[config.mk]
export PLATFORM = asap7
export DESIGN_NAME = game_countdown_timer_flat
export DESIGN_NICKNAME = d
export VERILOG_FILES = /design/src/rtl/game_countdown_timer_pkg.sv /design/src/rtl/game_countdown_timer_if.sv /design/src/rtl/game_countdown_timer_bcd_down_digit.sv /design/src/rtl/game_countdown_timer.sv /design/src/flat_wrapper.sv
export SDC_FILE = /design/constraint.sdc
export NUM_CORES = 1
export LEC_CHECK = 0
export ABC_AREA = 0
export BUFFER_PORTS_ARGS = -buffer_cell BUFx3_ASAP7_75t_R
export CAP_MARGIN = 10
export CORE_MARGIN = 1
export CORE_UTILIZATION = 50
export CORNER = TC
export DETAILED_ROUTE_END_ITERATION = 8
export GPL_TIMING_DRIVEN = 1
export PLACE_DENSITY = 0.85
export REMOVE_ABC_BUFFERS = 1
export SYNTH_ARGS = -nofsm -noshare
export SYNTH_HDL_FRONTEND = slang
export SYNTH_SLANG_ARGS = --single-unit
[constraint.sdc]
# times in ps, capacitances in fF
create_clock -name clk -period 375 [get_ports clk]
set_input_delay 0 -clock clk [delete_from_list [all_inputs] [get_ports clk]]
set_output_delay 0 -clock clk [all_outputs]
set_load 2 [all_outputs]
[src/rtl/game_countdown_timer_pkg.sv]
// Shared types and helpers for the BCD M:SS game round timer.
package game_timer_pkg;

  typedef enum logic [1:0] {
    IDLE    = 2'd0,
    RUNNING = 2'd1,
    PAUSED  = 2'd2,
    EXPIRED = 2'd3
  } timer_state_t;

  localparam int BCD_MAX_ONES = 9;
  localparam int BCD_MAX_TENS = 5;

  function automatic logic bcd_is_zero(input logic [3:0] min_d,
                                       input logic [2:0] tens_d,
                                       input logic [3:0] ones_d);
    return (min_d == 4'd0) && (tens_d == 3'd0) && (ones_d == 4'd0);
  endfunction

endpackage

[src/rtl/game_countdown_timer_if.sv]
// Control inputs and display/status outputs of the round timer.
interface game_countdown_timer_if;
  logic       one_sec;
  logic       load;
  logic [3:0] preset_min;
  logic [2:0] preset_tens;
  logic [3:0] preset_ones;
  logic       start;
  logic       pause;
  logic [3:0] min_digit;
  logic [2:0] sec_tens;
  logic [3:0] sec_ones;
  logic       running;
  logic       warning;
  logic       expired;
  logic       time_up;

  modport master (
    output one_sec, load, preset_min, preset_tens, preset_ones, start, pause,
    input  min_digit, sec_tens, sec_ones, running, warning, expired, time_up
  );

  modport slave (
    input  one_sec, load, preset_min, preset_tens, preset_ones, start, pause,
    output min_digit, sec_tens, sec_ones, running, warning, expired, time_up
  );
endinterface

[src/rtl/game_countdown_timer_bcd_down_digit.sv]
// One BCD down-counting digit; wraps 0->MAX and raises borrow_out to the next digit.
module bcd_down_digit #(
  parameter int MAX       = 9,
  parameter int WIDTH     = 4,
  parameter int RESET_VAL = 0
) (
  input  logic             clk,
  input  logic             resetN,
  input  logic             dec_en,
  input  logic             load,
  input  logic [WIDTH-1:0] load_val,
  output logic [WIDTH-1:0] digit,
  output logic [WIDTH-1:0] digit_next,
  output logic             borrow_out
);

  logic [WIDTH-1:0] digit_reg;

  // digit_next is exported so the parent can judge expiry/warning on the new value
  always_comb begin
    digit_next = digit_reg;
    if (load)
      digit_next = load_val;
    else if (dec_en)
      digit_next = (digit_reg == '0) ? WIDTH'(MAX) : digit_reg - 1'b1;
  end

  always_ff @(posedge clk or negedge resetN) begin
    if (!resetN)
      digit_reg <= WIDTH'(RESET_VAL);
    else
      digit_reg <= digit_next;
  end

  assign borrow_out = dec_en & ~load & (digit_reg == '0);
  assign digit      = digit_reg;

endmodule

[src/rtl/game_countdown_timer.sv]
// BCD M:SS countdown driven by the 1 Hz one_sec tick, with load/start/pause control.
module game_countdown_timer
  import game_timer_pkg::*;
#(
  parameter int DEFAULT_MIN = 3,
  parameter int DEFAULT_SEC = 0,
  parameter int MAX_MIN     = 9,
  parameter int WARN_SEC    = 10
) (
  input  logic                   clk,
  input  logic                   resetN,
  game_countdown_timer_if.slave  tif
);

  localparam logic [1:0] ST_IDLE    = IDLE;
  localparam logic [1:0] ST_RUNNING = RUNNING;
  localparam logic [1:0] ST_PAUSED  = PAUSED;
  localparam logic [1:0] ST_EXPIRED = EXPIRED;

  logic [1:0] state_reg, state_next;
  logic       tick_d_reg;
  logic       tick_rise;
  logic       dec_en;
  logic       expired_next, warning_next;
  logic       running_reg, warning_reg, expired_reg, time_up_reg;

  logic [3:0] load_min, load_ones;
  logic [2:0] load_tens;
  logic [3:0] min_cur, min_next, ones_cur, ones_next;
  logic [2:0] tens_cur, tens_next;
  logic       ones_borrow, tens_borrow, min_borrow;
  logic [6:0] next_secs;

  assign tick_rise = tif.one_sec & ~tick_d_reg;

  // A tick is dropped whenever a higher-priority control is present this cycle
  assign dec_en = (state_reg == ST_RUNNING) & tick_rise & ~tif.load & ~tif.pause;

  always_comb begin
    load_min  = (tif.preset_min  > 4'(MAX_MIN))      ? 4'(MAX_MIN)      : tif.preset_min;
    load_tens = (tif.preset_tens > 3'(BCD_MAX_TENS)) ? 3'(BCD_MAX_TENS) : tif.preset_tens;
    load_ones = (tif.preset_ones > 4'(BCD_MAX_ONES)) ? 4'(BCD_MAX_ONES) : tif.preset_ones;
  end

  bcd_down_digit #(.MAX(BCD_MAX_ONES), .WIDTH(4), .RESET_VAL(DEFAULT_SEC % 10)) u_ones (
    .clk(clk), .resetN(resetN), .dec_en(dec_en), .load(tif.load), .load_val(load_ones),
    .digit(ones_cur), .digit_next(ones_next), .borrow_out(ones_borrow)
  );

  bcd_down_digit #(.MAX(BCD_MAX_TENS), .WIDTH(3), .RESET_VAL(DEFAULT_SEC / 10)) u_tens (
    .clk(clk), .resetN(resetN), .dec_en(ones_borrow), .load(tif.load), .load_val(load_tens),
    .digit(tens_cur), .digit_next(tens_next), .borrow_out(tens_borrow)
  );

  // Minutes never wrap in practice: RUNNING is never entered at 0:00
  bcd_down_digit #(.MAX(MAX_MIN), .WIDTH(4), .RESET_VAL(DEFAULT_MIN)) u_min (
    .clk(clk), .resetN(resetN), .dec_en(tens_borrow), .load(tif.load), .load_val(load_min),
    .digit(min_cur), .digit_next(min_next), .borrow_out(min_borrow)
  );

  always_comb begin
    state_next   = state_reg;
    expired_next = 1'b0;
    if (tif.load) begin
      state_next = ST_IDLE;
    end else if (tif.start && (state_reg == ST_IDLE || state_reg == ST_PAUSED)) begin
      if (bcd_is_zero(min_cur, tens_cur, ones_cur)) begin
        state_next   = ST_EXPIRED;
        expired_next = 1'b1;
      end else begin
        state_next = ST_RUNNING;
      end
    end else if (tif.pause && state_reg == ST_RUNNING) begin
      state_next = ST_PAUSED;
    end else if (dec_en && bcd_is_zero(min_next, tens_next, ones_next)) begin
      state_next   = ST_EXPIRED;
      expired_next = 1'b1;
    end
  end

  assign next_secs = {4'b0000, tens_next} * 7'd10 + {3'b000, ones_next};

  always_comb begin
    warning_next = (state_next == ST_RUNNING || state_next == ST_PAUSED) &&
                   (min_next == 4'd0) && (next_secs != 7'd0) &&
                   (next_secs <= 7'(WARN_SEC));
  end

  always_ff @(posedge clk or negedge resetN) begin
    if (!resetN) begin
      state_reg   <= ST_IDLE;
      tick_d_reg  <= 1'b0;
      running_reg <= 1'b0;
      warning_reg <= 1'b0;
      expired_reg <= 1'b0;
      time_up_reg <= 1'b0;
    end else begin
      state_reg   <= state_next;
      tick_d_reg  <= tif.one_sec;
      running_reg <= (state_next == ST_RUNNING);
      warning_reg <= warning_next;
      expired_reg <= expired_next;
      time_up_reg <= (state_next == ST_EXPIRED);
    end
  end

  assign tif.min_digit = min_cur;
  assign tif.sec_tens  = tens_cur;
  assign tif.sec_ones  = ones_cur;
  assign tif.running   = running_reg;
  assign tif.warning   = warning_reg;
  assign tif.expired   = expired_reg;
  assign tif.time_up   = time_up_reg;

endmodule

[src/flat_wrapper.sv]
// flat-port wrapper written by rule: the top's interface ports become plain ports
module game_countdown_timer_flat import game_timer_pkg::*;
#(
  parameter int DEFAULT_MIN = 3,
  parameter int DEFAULT_SEC = 0,
  parameter int MAX_MIN     = 9,
  parameter int WARN_SEC    = 10
)
  (clk, resetN, tif_one_sec, tif_load, tif_preset_min, tif_preset_tens, tif_preset_ones, tif_start, tif_pause, tif_min_digit, tif_sec_tens, tif_sec_ones, tif_running, tif_warning, tif_expired, tif_time_up);
  game_countdown_timer_if tif_i ();
  input  logic clk;
  input  logic resetN;
  input wire logic [$bits(tif_i.one_sec)-1:0] tif_one_sec;
  input wire logic [$bits(tif_i.load)-1:0] tif_load;
  input wire logic [$bits(tif_i.preset_min)-1:0] tif_preset_min;
  input wire logic [$bits(tif_i.preset_tens)-1:0] tif_preset_tens;
  input wire logic [$bits(tif_i.preset_ones)-1:0] tif_preset_ones;
  input wire logic [$bits(tif_i.start)-1:0] tif_start;
  input wire logic [$bits(tif_i.pause)-1:0] tif_pause;
  output wire logic [$bits(tif_i.min_digit)-1:0] tif_min_digit;
  output wire logic [$bits(tif_i.sec_tens)-1:0] tif_sec_tens;
  output wire logic [$bits(tif_i.sec_ones)-1:0] tif_sec_ones;
  output wire logic [$bits(tif_i.running)-1:0] tif_running;
  output wire logic [$bits(tif_i.warning)-1:0] tif_warning;
  output wire logic [$bits(tif_i.expired)-1:0] tif_expired;
  output wire logic [$bits(tif_i.time_up)-1:0] tif_time_up;
  assign tif_i.one_sec = tif_one_sec;
  assign tif_i.load = tif_load;
  assign tif_i.preset_min = tif_preset_min;
  assign tif_i.preset_tens = tif_preset_tens;
  assign tif_i.preset_ones = tif_preset_ones;
  assign tif_i.start = tif_start;
  assign tif_i.pause = tif_pause;
  assign tif_min_digit = tif_i.min_digit;
  assign tif_sec_tens = tif_i.sec_tens;
  assign tif_sec_ones = tif_i.sec_ones;
  assign tif_running = tif_i.running;
  assign tif_warning = tif_i.warning;
  assign tif_expired = tif_i.expired;
  assign tif_time_up = tif_i.time_up;
  game_countdown_timer #(.DEFAULT_MIN(DEFAULT_MIN), .DEFAULT_SEC(DEFAULT_SEC), .MAX_MIN(MAX_MIN), .WARN_SEC(WARN_SEC)) u_core (.clk(clk), .resetN(resetN), .tif(tif_i));
endmodule
-- Yosys cells after proc, flatten, opt, wreduce, memory -nomap -nowiden
Index checks and enable logic that the tools add are counted.
W data, S select, Z words.
- add/sub/neg operators: 4
- multipliers: 1
- $lt $le $gt $ge: 4
- equality and inequality tests: 5
- mux-type cells: 22
- bitwise gates (word level): 11
- reductions and logical operators: 20
- operators with widths (cell ; number):
    $mux W4 ; 8
    $logic_not A4 Y1 ; 4
    $mux W3 ; 4
    $logic_and A1 B1 Y1 ; 10
    $mux W2 ; 5
    $and A1 B1 Y1 ; 8
    $gt A4 B4 Y1 const B ; 2
    $sub A4 B1 Y4 const B ; 2
    $add A7 B4 Y7 ; 1
    $le A7 B4 Y1 const B ; 1
    $reduce_bool A7 Y1 ; 1
    $eq A2 B2 Y1 const B ; 3
    $logic_not A3 Y1 ; 2
    $mul A3 B3 Y6 const B ; 1
    $mux W1 ; 5
    $eq A2 B1 Y1 const B ; 2
    $gt A3 B3 Y1 const B ; 1
    $not A1 Y1 ; 3
    $sub A3 B1 Y3 const B ; 1
    $logic_not A2 Y1 ; 1
    $logic_or A1 B1 Y1 ; 2
- flip-flop bits (word level): 18
- input bits: 17
- output and inout bits: 15
- word-level logic and storage cells: 76

-- Logic depth before layout (Yosys ltp)
Gate-level depths: netlist of the first run.
- depth after elaboration: 24
- depth in mapped cells: 11
- mapped depth without buffers: 9

-- Modules after synthesis
A second synthesis of the first run with hierarchy kept.
- cell total of the unflattened synthesis: 135
- area total of the unflattened synthesis: 17.000 um^2
- modules (own cells, without submodules) (module ; times used ; cells an instance ; area each (um^2) ; seq. area each (um^2)):
    bcd_down_digit (u_core.u_min ...) ; 2 ; 28 ; 3.645 ; 1.516
    game_countdown_timer ; 1 ; 59 ; 7.071 ; 2.654
    bcd_down_digit (u_core.u_tens) ; 1 ; 20 ; 2.639 ; 1.137

-- Least setup slack after synthesis of the first run
No wires, ideal clock.
- path kind: register to register
- start: register u_core.u_ones.digit_reg[0] (netlist: u_core.u_ones.digit[0])
- end: register u_core.warning_reg (netlist: u_core.tif.warning)
- library setup time: 21.7 ps
- arrival: 364.6 ps
- setup slack: -11.3 ps
- stages on the path, launching flop included: 12
- buffers on the path: 2
- cells stage by stage: DFFASRHQNx1 > AND3x1 > BUFx6f > AND3x4 > AND2x4 > AO21x1 > OA211x2 > BUFx6f > OR4x1 > OA31x2 > XNOR2x1 > AND4x2
- word-level cells in the longest chain between the ends: 19
- RTL lines (item ; RTL line ; RTL):
    start, declared ; game_countdown_timer_bcd_down_digit.sv:17 ; logic [WIDTH-1:0] digit_reg;
    start signal, assigned ; game_countdown_timer_bcd_down_digit.sv:30 ; digit_reg <= WIDTH'(RESET_VAL);
    start signal, assigned ; game_countdown_timer_bcd_down_digit.sv:32 ; digit_reg <= digit_next;
    $logic_not A4 Y1 (*) ; game_countdown_timer_bcd_down_digit.sv:35 ; assign borrow_out = dec_en & ~load & (digit_reg == '0);
    $and A1 B1 Y1 (*) (3 in series) ; game_countdown_timer_bcd_down_digit.sv:35 ;
    $mux W4 (*) ; game_countdown_timer_bcd_down_digit.sv:24 ; else if (dec_en)
    $mux W4 (*) ; game_countdown_timer_bcd_down_digit.sv:22 ; if (load)
    named net u_core.min_next[3] ; game_countdown_timer.sv:29 ; logic [3:0] min_cur, min_next, ones_cur, ones_next;
    $logic_not A4 Y1 (*) ; game_countdown_timer_pkg.sv:17, game_countdown_timer.sv:85 ;
    $logic_and A1 B1 Y1 (2 in series) ; game_countdown_timer_pkg.sv:17 ; return (min_d == 4'd0) && (tens_d == 3'd0) && (ones_d == 4'd0);
    $logic_and A1 B1 Y1 ; game_countdown_timer.sv:75 ; end else if (dec_en && bcd_is_zero(min_next, tens_next, ones_next)) begin
    $mux W2 ; game_countdown_timer.sv:75 ;
    $mux W2 ; game_countdown_timer.sv:73 ; end else if (tif.pause && state_reg == ST_RUNNING) begin
    $mux W2 ; game_countdown_timer.sv:66 ; end else if (tif.start && (state_reg == ST_IDLE || state_reg == ST_PAUSED)) begin
    $mux W2 ; game_countdown_timer.sv:64 ; if (tif.load) begin
    $eq A2 B1 Y1 or $eq A2 B2 Y1 (tied branches) ; game_countdown_timer.sv:84 ; warning_next = (state_next == ST_RUNNING || state_next == ST_PAUSED) &&
    $logic_or A1 B1 Y1 ; game_countdown_timer.sv:84 ;
    $logic_and A1 B1 Y1 (*) ; game_countdown_timer.sv:84 ;
    $logic_and A1 B1 Y1 (*) (2 in series) ; game_countdown_timer.sv:85 ; (min_next == 4'd0) && (next_secs != 7'd0) &&
    named net u_core.warning_next ; game_countdown_timer.sv:24 ; logic expired_next, warning_next;
    end signal, assigned ; game_countdown_timer.sv:101 ; warning_reg <= warning_next;
    end, declared ; game_countdown_timer.sv:25 ; logic running_reg, warning_reg, expired_reg, time_up_reg;
Mark *: on every way through the listed nets, which the timed path passes. The rest lies on a longest branch.

-- Worst setup path after layout of the first run
- start: register u_core.u_ones.digit_reg[3] (netlist: u_core.u_ones.digit[3])
- end: register u_core.warning_reg (netlist: u_core.tif.warning)
- word-level cells in the longest chain between the ends: 19
- RTL lines (item ; RTL line):
    branches (longest 18 deep; another with $add A7 B4 Y7) ; -
    $logic_and A1 B1 Y1 (*) ; game_countdown_timer.sv:85
    named net u_core.warning_next ; game_countdown_timer.sv:24
Mark *: on every way through the listed nets, which the timed path passes.

==> results of run 1 <==
[repair_timing]
item | 4_1_cts | 5_1_grt
pin swaps | 0 | 5
hold buffers | 21 | 1
gates resized for setup | 2 | 6
hold endpoints to repair | 26 | 1
cloned | 0 | 0
setup buffers | 1 | 1
setup endpoints to repair | 1 | 1
[metal layers]
metal	track usage (%)	vias to the layer above	routed length [microns]
M1	-	619	-
M3	19.4	106	245
M6	0	0	0
M5	3.16	0	20
M4	2.33	22	36
M2	16.6	879	149
M7	0	-	0
[layout by cell type (no fill, tap or decap)]
cell type,n
OAI21x1,1
AND4x1,5
AND4x2,3
TIEHIx1,18
OR4x1,1
NOR2x2,1
NAND3x2,1
BUFx3,46
OA21x2,5
AND5x1,1
AND3x1,6
AND3x4,2
AOI22x1,1
NOR2x1,4
XNOR2x2,4
NOR3x1,1
AO211x2,1
DFFASRHQNx1,18
AOI211x1,1
OR4x2,1
XNOR2x1,1
AOI21x1,5
OR3x1,4
INVx2,2
OA31x2,2
BUFx8,1
OA211x2,4
AO32x1,1
BUFx6f,1
OR2x2,1
AO21x1,12
AND2x4,3
NAND2x2,1
INVx1,23
AND2x2,7
NAND2x1,6
NAND3x1,4
BUFx2,25
[worst min path at each step]
stage                       startpoint                endpoint  slack [ps]  depth (start not counted)
floorplan                       resetN   u_core.u_min.digit[0]         -27                          0
finish                     tif_one_sec       u_core.tick_d_reg           2                          4
detailed placement              resetN  u_core.u_ones.digit[1]           5                          1
CTS                 tif_preset_tens[1]  u_core.u_tens.digit[1]         0.2                          3
global route               tif_one_sec       u_core.tick_d_reg         0.9                          4
global placement                resetN  u_core.u_ones.digit[0]           5                          1
[cells by family after synthesis]
logic type      after synthesis
xor+xnor                      5
compound gates               33
simple gates                 52
buf+inv                      35
flops                        18
other cells                   1
[report_power, final]
| group | switching [W] | internal (W) | leakage, nW |
|---|---|---|---|
| clock network | 0.0000186 | 0.0000172 | 0.443 |
| registers | 0.00000388 | 0.0000466 | 3.02 |
| logic | 0.0000303 | 0.0000315 | 17.2 |
[layout make-up]
type | instances | area share (%)
inverters | 25 | 4.20
clock buffers | 4 | 1.47
repair buffers | 69 | 21.6
flip-flops and latches | 18 | 25.5
well taps | 44 | 4.80
multi-input cells | 90 | 39.4
tie cells | 18 | 2.95
[worst register-to-register path, stage by stage, from the launching register on]
cell	delay [ps]
DFFASRHQNx1	65
AND3x1	29
AND4x2	41
AND3x1	32
XNOR2x2	40
AO211x2	25
OR4x1	42
OA31x2	32
XNOR2x1	15
AND4x2	35
[per-stage QoR]
step / power [W] / hold slack [ps] / instance area [sq um]
after floorplan: 0.0000855 / -26.7 / 19.0
after global placement: 0.000106 / 4.77 / 24.2
after detailed placement: 0.000107 / 5.28 / 24.2
after CTS: 0.000146 / 0.182 / 26.3
after global routing: 0.000152 / 0.854 / 26.7
final: 0.000148 / 1.58 / 26.7
==> results_dict.tcl, run 1 <==
set metrics [dict create \
    firstDrtPassIters 2 \
    grt_pass1_vias 1620 \
    yosys_warnings 1 \
    vias 1626 \
    cp_max_fo 3 \
    syn_area_per_cell_sq_um 0.133 \
    dp_slack_ps 1.76 \
    die_width_microns 8.19 \
    finalCritPeriodShare_pct 99.4 \
    dpl.hpwl_microns 327 \
    cp_slowest_stage_delay_ps 65 \
    synth_top_area_cell "DFFASRHQNx1" \
    remaining_drc_errors 0 \
    ir_worst_vdd_mv 1.80 \
    synth_xor_area_share_pct 4.26 \
    antennaDiodeCount 0 \
    gp_congestion 0.509 \
    setup.worst_path.start "u_core.u_ones.digit[3]" \
    h-tree-depth 1 \
    synth_simple_gate_area_share_pct 29.3 \
    synth_area_sq_um 19.2 \
    final_cells 268 \
    multi_input_area_sq_um 10.5 \
    cp_cell_sequence "AND3x1 > AND4x2 > AND3x1 > XNOR2x2 > AO211x2 > OR4x1 > OA31x2 > XNOR2x1 > AND4x2" \
    slowest_stage "DFFASRHQNx1" \
    cp_num_buf_inv 0 \
    worst_slack_ps 2.38 \
    cts.sinks 18 \
    layout.nets 242 \
    grt_max_degree 19 \
    crit_family "simple AND/OR/NAND/NOR gates" \
    coreArea_sq_um 36.6 \
    setup_viol 0 \
    wl_per_cell_microns 1.69 \
    syn_to_final_growth_pct 39.3 \
    io_buffers 31 \
    cp.required_ps 405 \
    min_path_type "input pin to flop" \
    wl_microns 452 \
    r2r-start "u_core.u_ones.digit[3]" \
    grt_util_all_layers_pct 8.58 \
    worstSetupPathType "flop to flop" \
    cts_tree "done" \
    regArea_sq_um 6.82 \
    synth_compound_area_share_pct 20.0 \
    placed_cells 240 \
    syn_inst 144 \
    cts.root.buffer_cell "BUFx2" \
    post-synth-top-count-cell "INVx1" \
    status "finished, final reports clean" \
    fin_skew_ps 3.74 \
    synth_top_area_share_pct 35.6 \
    finalCriticalPeriod_ps 373 \
    tns_ps 0 \
    overflow 0 \
    r2r_cells 9 \
    max_freq_ghz 2.68 \
    crit_end "u_core.tif.warning" \
    yosys.cell_types.count 36 \
    vias_per_cell 6.07 \
    path_depth 9 \
    ant_nets 0 \
    leakagePower_nw 20.6 \
    synth_fa_ha_area_share_pct 0 \
    path_clk_slew_ps 33 \
    synth_area_leaders "DFFASRHQNx1, AO21x1, INVx1" \
    hold_viol 0 \
    drtIter0Drc 6 \
    start_util_pct 52.4 \
    max_cap_violations 0 \
    cp-end-kind "flop" \
    tightest_slew_ps 102 \
    post_synth_most_frequent_cells "INVx1, DFFASRHQNx1, AO21x1, AND2x2" \
    yosysSeqAreaShare_pct 35.6 \
    maxSlewViolCount 0 \
    die_h_microns 8.19 \
    powerDensity_nw_per_um2 5540 \
    synth_comb_area_leader "simple AND/OR/NAND/NOR gates" \
    rows 22 \
    insertion_delay_ps 46 \
    crit_path_start_kind "flop" \
    r2r-end "u_core.tif.warning" \
    cts_buffer_depth 2 \
    relSlewSlack_pct 68.0 \
    num_io_pins 32 \
    cts_buffers 3 \
    utilization_pct 73.0 \
    ys.flop_type "DFFASRHQNx1" \
    postSynth.asyncResetShare_pct 100 \
    die_area_sq_um 67.1 \
    r2r_slack_ps 2 \
    fillers 191 \
    layout-drive-gt1-share_pct 49.6 \
    grt_first_pass_wirelength_microns 739 \
    arrival_ps 402 \
    yosys_register_bits 18 \
]
No activity file was read; power rests on OpenSTA's default activity.
==> inputs of run 2 (changes only) <==
HOLD_SLACK_MARGIN = 5.0   (was unset)
PLACE_DENSITY = 0.82   (was 0.85)
clock period = 345 ps   (was 375 ps; I/O delays follow)
==> run 2 against run 1 <==
The flow now finishes with violations (negative setup slack). Critical path depth rose by 2. Clock power rose by 5%. First-iteration DRC count rose to 3.5 times the previous value. Worst hold slack improved by 12 ps.
==> results_dict.tcl, run 2 (synthesized netlist as in run 1, its figures left out) <==
set metrics [dict create \
    status "complete, but fails checks" \
    violations "negative setup slack" \
    leakagePower_nw 22.5 \
    cp.required_ps 375 \
    max_freq_ghz 2.74 \
    die_width_microns 8.19 \
    grt_max_degree 19 \
    io_buffers 31 \
    min_path_type "input pin to flop" \
    mostFrequentLayoutCells "BUFx3, BUFx2, INVx1" \
    rows 22 \
    cts_buffer_depth 2 \
    dpl.hpwl_microns 336 \
    crit_path_start_kind "flop" \
    tightest_slew_ps 84.6 \
    max_cap_violations 0 \
    layout_commonest_cell "BUFx3" \
    wl_per_cell_microns 1.46 \
    layout-drive-gt1-share_pct 51.9 \
    relSlewSlack_pct 73.5 \
    clock_power_share_pct 23.1 \
    finalCriticalPeriod_ps 365 \
    rsz0062_at_grt "true" \
    cts.sinks 18 \
    vias_per_cell 5.80 \
    cp-end-kind "flop" \
    wl_microns 417 \
    maxSlewViolCount 0 \
    path_clk_slew_ps 31 \
    p_sw_share_pct 34.3 \
    arrival_ps 395 \
    cts_buffers 3 \
    cp_max_fo 4 \
    syn_to_final_growth_pct 45.6 \
    powerDensity_nw_per_um2 5850 \
    fin_area_sq_um 27.9 \
    grt_pass1_vias 1631 \
    drtIter0Drc 21 \
    start_util_pct 52.4 \
    vias 1652 \
    gp_congestion 0.514 \
    ir_worst_vdd_mv 1.93 \
    grt_first_pass_wirelength_microns 697 \
    die_h_microns 8.19 \
    tns_ps -42.2 \
    holdWs_ps 13.1 \
    grt_util_all_layers_pct 8.08 \
    total_power_w 0.000163 \
    num_io_pins 32 \
    h-tree-depth 1 \
    use_m3_pct 18.2 \
    pwr-share-comb_pct 43.9 \
    overflow 0 \
    antennaDiodeCount 0 \
    finalCritPeriodShare_pct 106 \
    worstSetupPathType "flop to flop" \
    insertion_delay_ps 45 \
    die_area_sq_um 67.1 \
    fin_skew_ps 3.38 \
    power_frac_seq_pct 33.0 \
    p_int_w 0.000107 \
    p_switching_w 0.0000560 \
    top_usage_layer "M3" \
    ant_nets 0 \
    coreArea_sq_um 36.6 \
    layout.nets 259 \
    grtUsagem4_pct 2.83 \
    grtUsagem2_pct 16.0 \
    remaining_drc_errors 0 \
    utilization_pct 76.4 \
    place_area_sq_um 25.6 \
    cts.root.buffer_cell "BUFx2" \
    worst_slack_ps -19.8 \
    cts_tree "done" \
    firstDrtPassIters 3 \
    hold_viol 0 \
    setup_viol 4 \
]
[run 2: cell count changes in the layout (fill, tap and decap cells not counted), sizes merged]
cell  before  now
BUF       73   90
[run 2: what timing repair did]
action                                 4_1_cts  5_1_grt
endpoints found under the hold margin       26        2
hold buffers                                22        2
pin swaps                                    7        3
setup endpoints to repair                    4        4
setup buffers                                1        1
resized for setup                            1        0
gates cloned                                 0        0
[run 2: power groups by stage]
stage	Clock, W	Combinational (W)	Sequential (W)
3_3_place_gp	0	0.0000647	0.0000553
6_report	0.0000377	0.0000717	0.0000539
3_5_place_dp	0	0.0000654	0.0000555
5_1_grt	0.0000403	0.0000745	0.0000542
2_1_floorplan	0	0.0000355	0.0000574
4_1_cts	0.0000381	0.0000707	0.0000539
[run 2: final timing paths]
check	start	to	slack [ps]	depth (start not counted)
hold reg to reg	u_core.u_ones.digit[3]	u_core.tif.expired	104	3
min in group asynchronous	resetN	u_core.u_ones.digit[1]	19	5
setup / recovery	u_core.tick_d_reg	u_core.tif.time_up	-20	11
max in group asynchronous	resetN	u_core.u_min.digit[0]	275	5
hold / removal	tif_preset_ones[2]	u_core.u_ones.digit[2]	13	3
setup reg to reg	u_core.tick_d_reg	u_core.tif.time_up	-20	11
[run 2: through the flow]
stage          instances  setup slack (ps)
2_1_floorplan        151             -46.7
6_report             285             -19.8
4_1_cts              282             -21.2
5_1_grt              285             -29.9
3_3_place_gp         255             -20.3
3_5_place_dp         255             -27.3
[run 2: metal layers]
metal  vias to the layer above  wire [microns]
M1                         654               -
M2                         891             142
M3                          91             226
M4                          16              38
M5                           0              10
M6                           0               0
M7                           -               0
[run 2: worst max-delay path: stages (launching register included)]
cell and delay [ps]:
DFFASRHQNx1 64, AND3x1 29, AND4x1 40, BUFx3 27, NAND3x1 11, AO32x1 34, AO211x2 25, OR4x1 41
OA31x2 30, BUFx3 21, INVx2 8, AND2x4 17
[run 2: area by class of cell]
class / instances / area, sq um
tap: 44 / 1.28
multi-input combinational: 90 / 10.3
timing repair buffer: 86 / 7.23
clock buffer: 4 / 0.394
sequential: 18 / 6.82
tie: 18 / 0.787
fill: 174 / 8.65
inverter: 25 / 1.12
==> inputs of run 3 (changes only) <==
clock period = 470 ps   (was 345 ps; I/O delays follow)
==> run 3 against run 2 <==
The flow now finishes without violations. Sequential share of layout area increased by 2.6 points. Global-route usage decreased by 0.77 points. Register-to-register slack improved by 74 ps. Count of clock-buffer cells in the layout unchanged. Clock power decreased by 25%. Sequential power decreased by 23%. Critical path depth decreased by 2. Non-clock buffer count decreased by 30. Routed wire length decreased by 7.4%. Critical endpoint is now u_core.tif.warning.
==> results_dict.tcl, run 3 (synthesized netlist as in run 1, its figures left out) <==
set metrics [dict create \
    io_buffers 31 \
    die_width_microns 8.19 \
    max_cap_violations 0 \
    setup_viol 0 \
    pwr-share-comb_pct 37.4 \
    die_area_sq_um 67.1 \
    cts_setup_buffers 0 \
    layout_commonest_cell "BUFx3" \
    vias_per_cell 5.98 \
    p_sw_share_pct 35.7 \
    cts_buffers 3 \
    clock_power_share_pct 25.4 \
    cts.root.buffer_cell "BUFx2" \
    cp_max_fo 8 \
    p_switching_w 0.0000399 \
    layout-drive-gt1-share_pct 44.5 \
    grt_pass1_vias 1470 \
    ir_worst_vdd_mv 1.43 \
    r2r_slack_ps 54 \
    grt_first_pass_wirelength_microns 644 \
    power_frac_seq_pct 37.3 \
    worstSetupPathType "flop to flop" \
    dp_slack_ps 60.0 \
    vias 1525 \
    tightest_slew_ps 115 \
    hold_viol 0 \
    cp-end-kind "flop" \
    crit_path_start_kind "flop" \
    insertion_delay_ps 46 \
    mostFrequentLayoutCells "BUFx3, BUFx2, INVx1" \
    num_io_pins 32 \
    rows 22 \
    firstDrtPassIters 2 \
    finalCritPeriodShare_pct 88.6 \
    status "finished, final reports clean" \
    cp_slowest_stage_delay_ps 74 \
    ant_nets 0 \
    worst_slack_ps 53.8 \
    p_int_w 0.0000720 \
    cts_buffer_depth 2 \
    cts-resized-gates 0 \
    die_h_microns 8.19 \
    holdWs_ps 5.16 \
    cp_cell_sequence "INVx1 > AND4x1 > AND3x1 > XNOR2x2 > AO211x2 > OR4x1 > OA31x2 > XNOR2x1 > AND4x2" \
    antennaDiodeCount 0 \
    coreArea_sq_um 36.6 \
    h-tree-depth 1 \
    slowest_stage "DFFASRHQNx1" \
    drtIter0Drc 28 \
    overflow 0 \
    arrival_ps 449 \
    tns_ps 0 \
    gp_congestion 0.516 \
    maxSlewViolCount 0 \
    finalCriticalPeriod_ps 416 \
    crit_family "simple AND/OR/NAND/NOR gates" \
    powerDensity_nw_per_um2 4440 \
    layout.nets 229 \
    leakagePower_nw 18.0 \
    path_clk_slew_ps 33 \
    syn_to_final_growth_pct 31.5 \
    cts_tree "done" \
    relSlewSlack_pct 64.2 \
    grt_util_all_layers_pct 7.31 \
    fin_skew_ps 4.09 \
    grt_max_degree 19 \
    max_freq_ghz 2.40 \
    remaining_drc_errors 0 \
    dpl.hpwl_microns 302 \
    cp_num_buf_inv 1 \
    min_path_type "input pin to flop" \
    start_util_pct 52.4 \
    rsz0062_at_grt "false" \
    cts.sinks 18 \
    wl_microns 386 \
    wl_per_cell_microns 1.51 \
    cp.required_ps 503 \
]
[run 3: layout make-up]
| type | instances | area [sq um] |
|---|---|---|
| Clock buffer | 4 | 0.394 |
| Fill cell | 201 | 11.4 |
| Inverter | 25 | 1.12 |
| Multi-Input combinational cell | 90 | 10.3 |
| Sequential cell | 18 | 6.82 |
| Tap cell | 44 | 1.28 |
| Tie cell | 18 | 0.787 |
| Timing Repair Buffer | 56 | 4.53 |
[run 3: final timing paths]
path,startpoint,to,cells past startpoint
min,tif_preset_ones[3],u_core.u_ones.digit[3],5
min in group asynchronous,resetN,u_core.u_ones.digit[0],5
min reg2reg,u_core.u_ones.digit[3],u_core.tif.expired,2
max in group asynchronous,resetN,u_core.u_min.digit[0],5
max reg2reg,u_core.state_reg[0],u_core.tif.warning,9
max,u_core.state_reg[0],u_core.tif.warning,9
[run 3: timing repair]
| item | CTS | global route |
|---|---|---|
| endpoints found under the hold margin | 27 | 1 |
| hold buffers | 24 | 1 |
| setup endpoints to repair | 0 | 0 |
[run 3: power by group through the flow]
stage | Sequential, W | Clock [W] | Combinational [W]
2_1_floorplan | 0.0000422 | 0 | 0.0000261
3_3_place_gp | 0.0000426 | 0 | 0.0000375
3_5_place_dp | 0.0000428 | 0 | 0.0000380
4_1_cts | 0.0000417 | 0.0000282 | 0.0000417
5_1_grt | 0.0000420 | 0.0000294 | 0.0000436
6_report | 0.0000417 | 0.0000284 | 0.0000419
[run 3: per-layer routing]
metal	wire, microns	share of wire [%]	track usage [%]
M3	196	51	15.6
M7	0	0	0
M2	135	35	15.4
M4	38	9.8	2.33
M5	16	4.1	2.26
M6	0	0	0
[run 3: worst register-to-register path: cells and delay by family (launching register included)]
family                    cells  stage delay, ps
and+or+nand+nor               4             186
DFF                           1              74
AOI/OAI and AO/OA             2              57
xor gates and xnor gates      2              52
buffers and inverters         1              35
[run 3: stage by stage]
| stage | instance area [sq um] | utilization, % | total power (W) | std cells |
|---|---|---|---|---|
| after floorplan | 19.0 | - | 0.0000682 | 151 |
| after global placement | 23.0 | 62.9 | 0.0000802 | 226 |
| after detailed placement | 23.0 | 62.9 | 0.0000808 | 226 |
| after CTS | 25.1 | 68.7 | 0.000112 | 254 |
| after global routing | 25.2 | 68.9 | 0.000115 | 255 |
| final | 25.2 | 68.9 | 0.000112 | 255 |
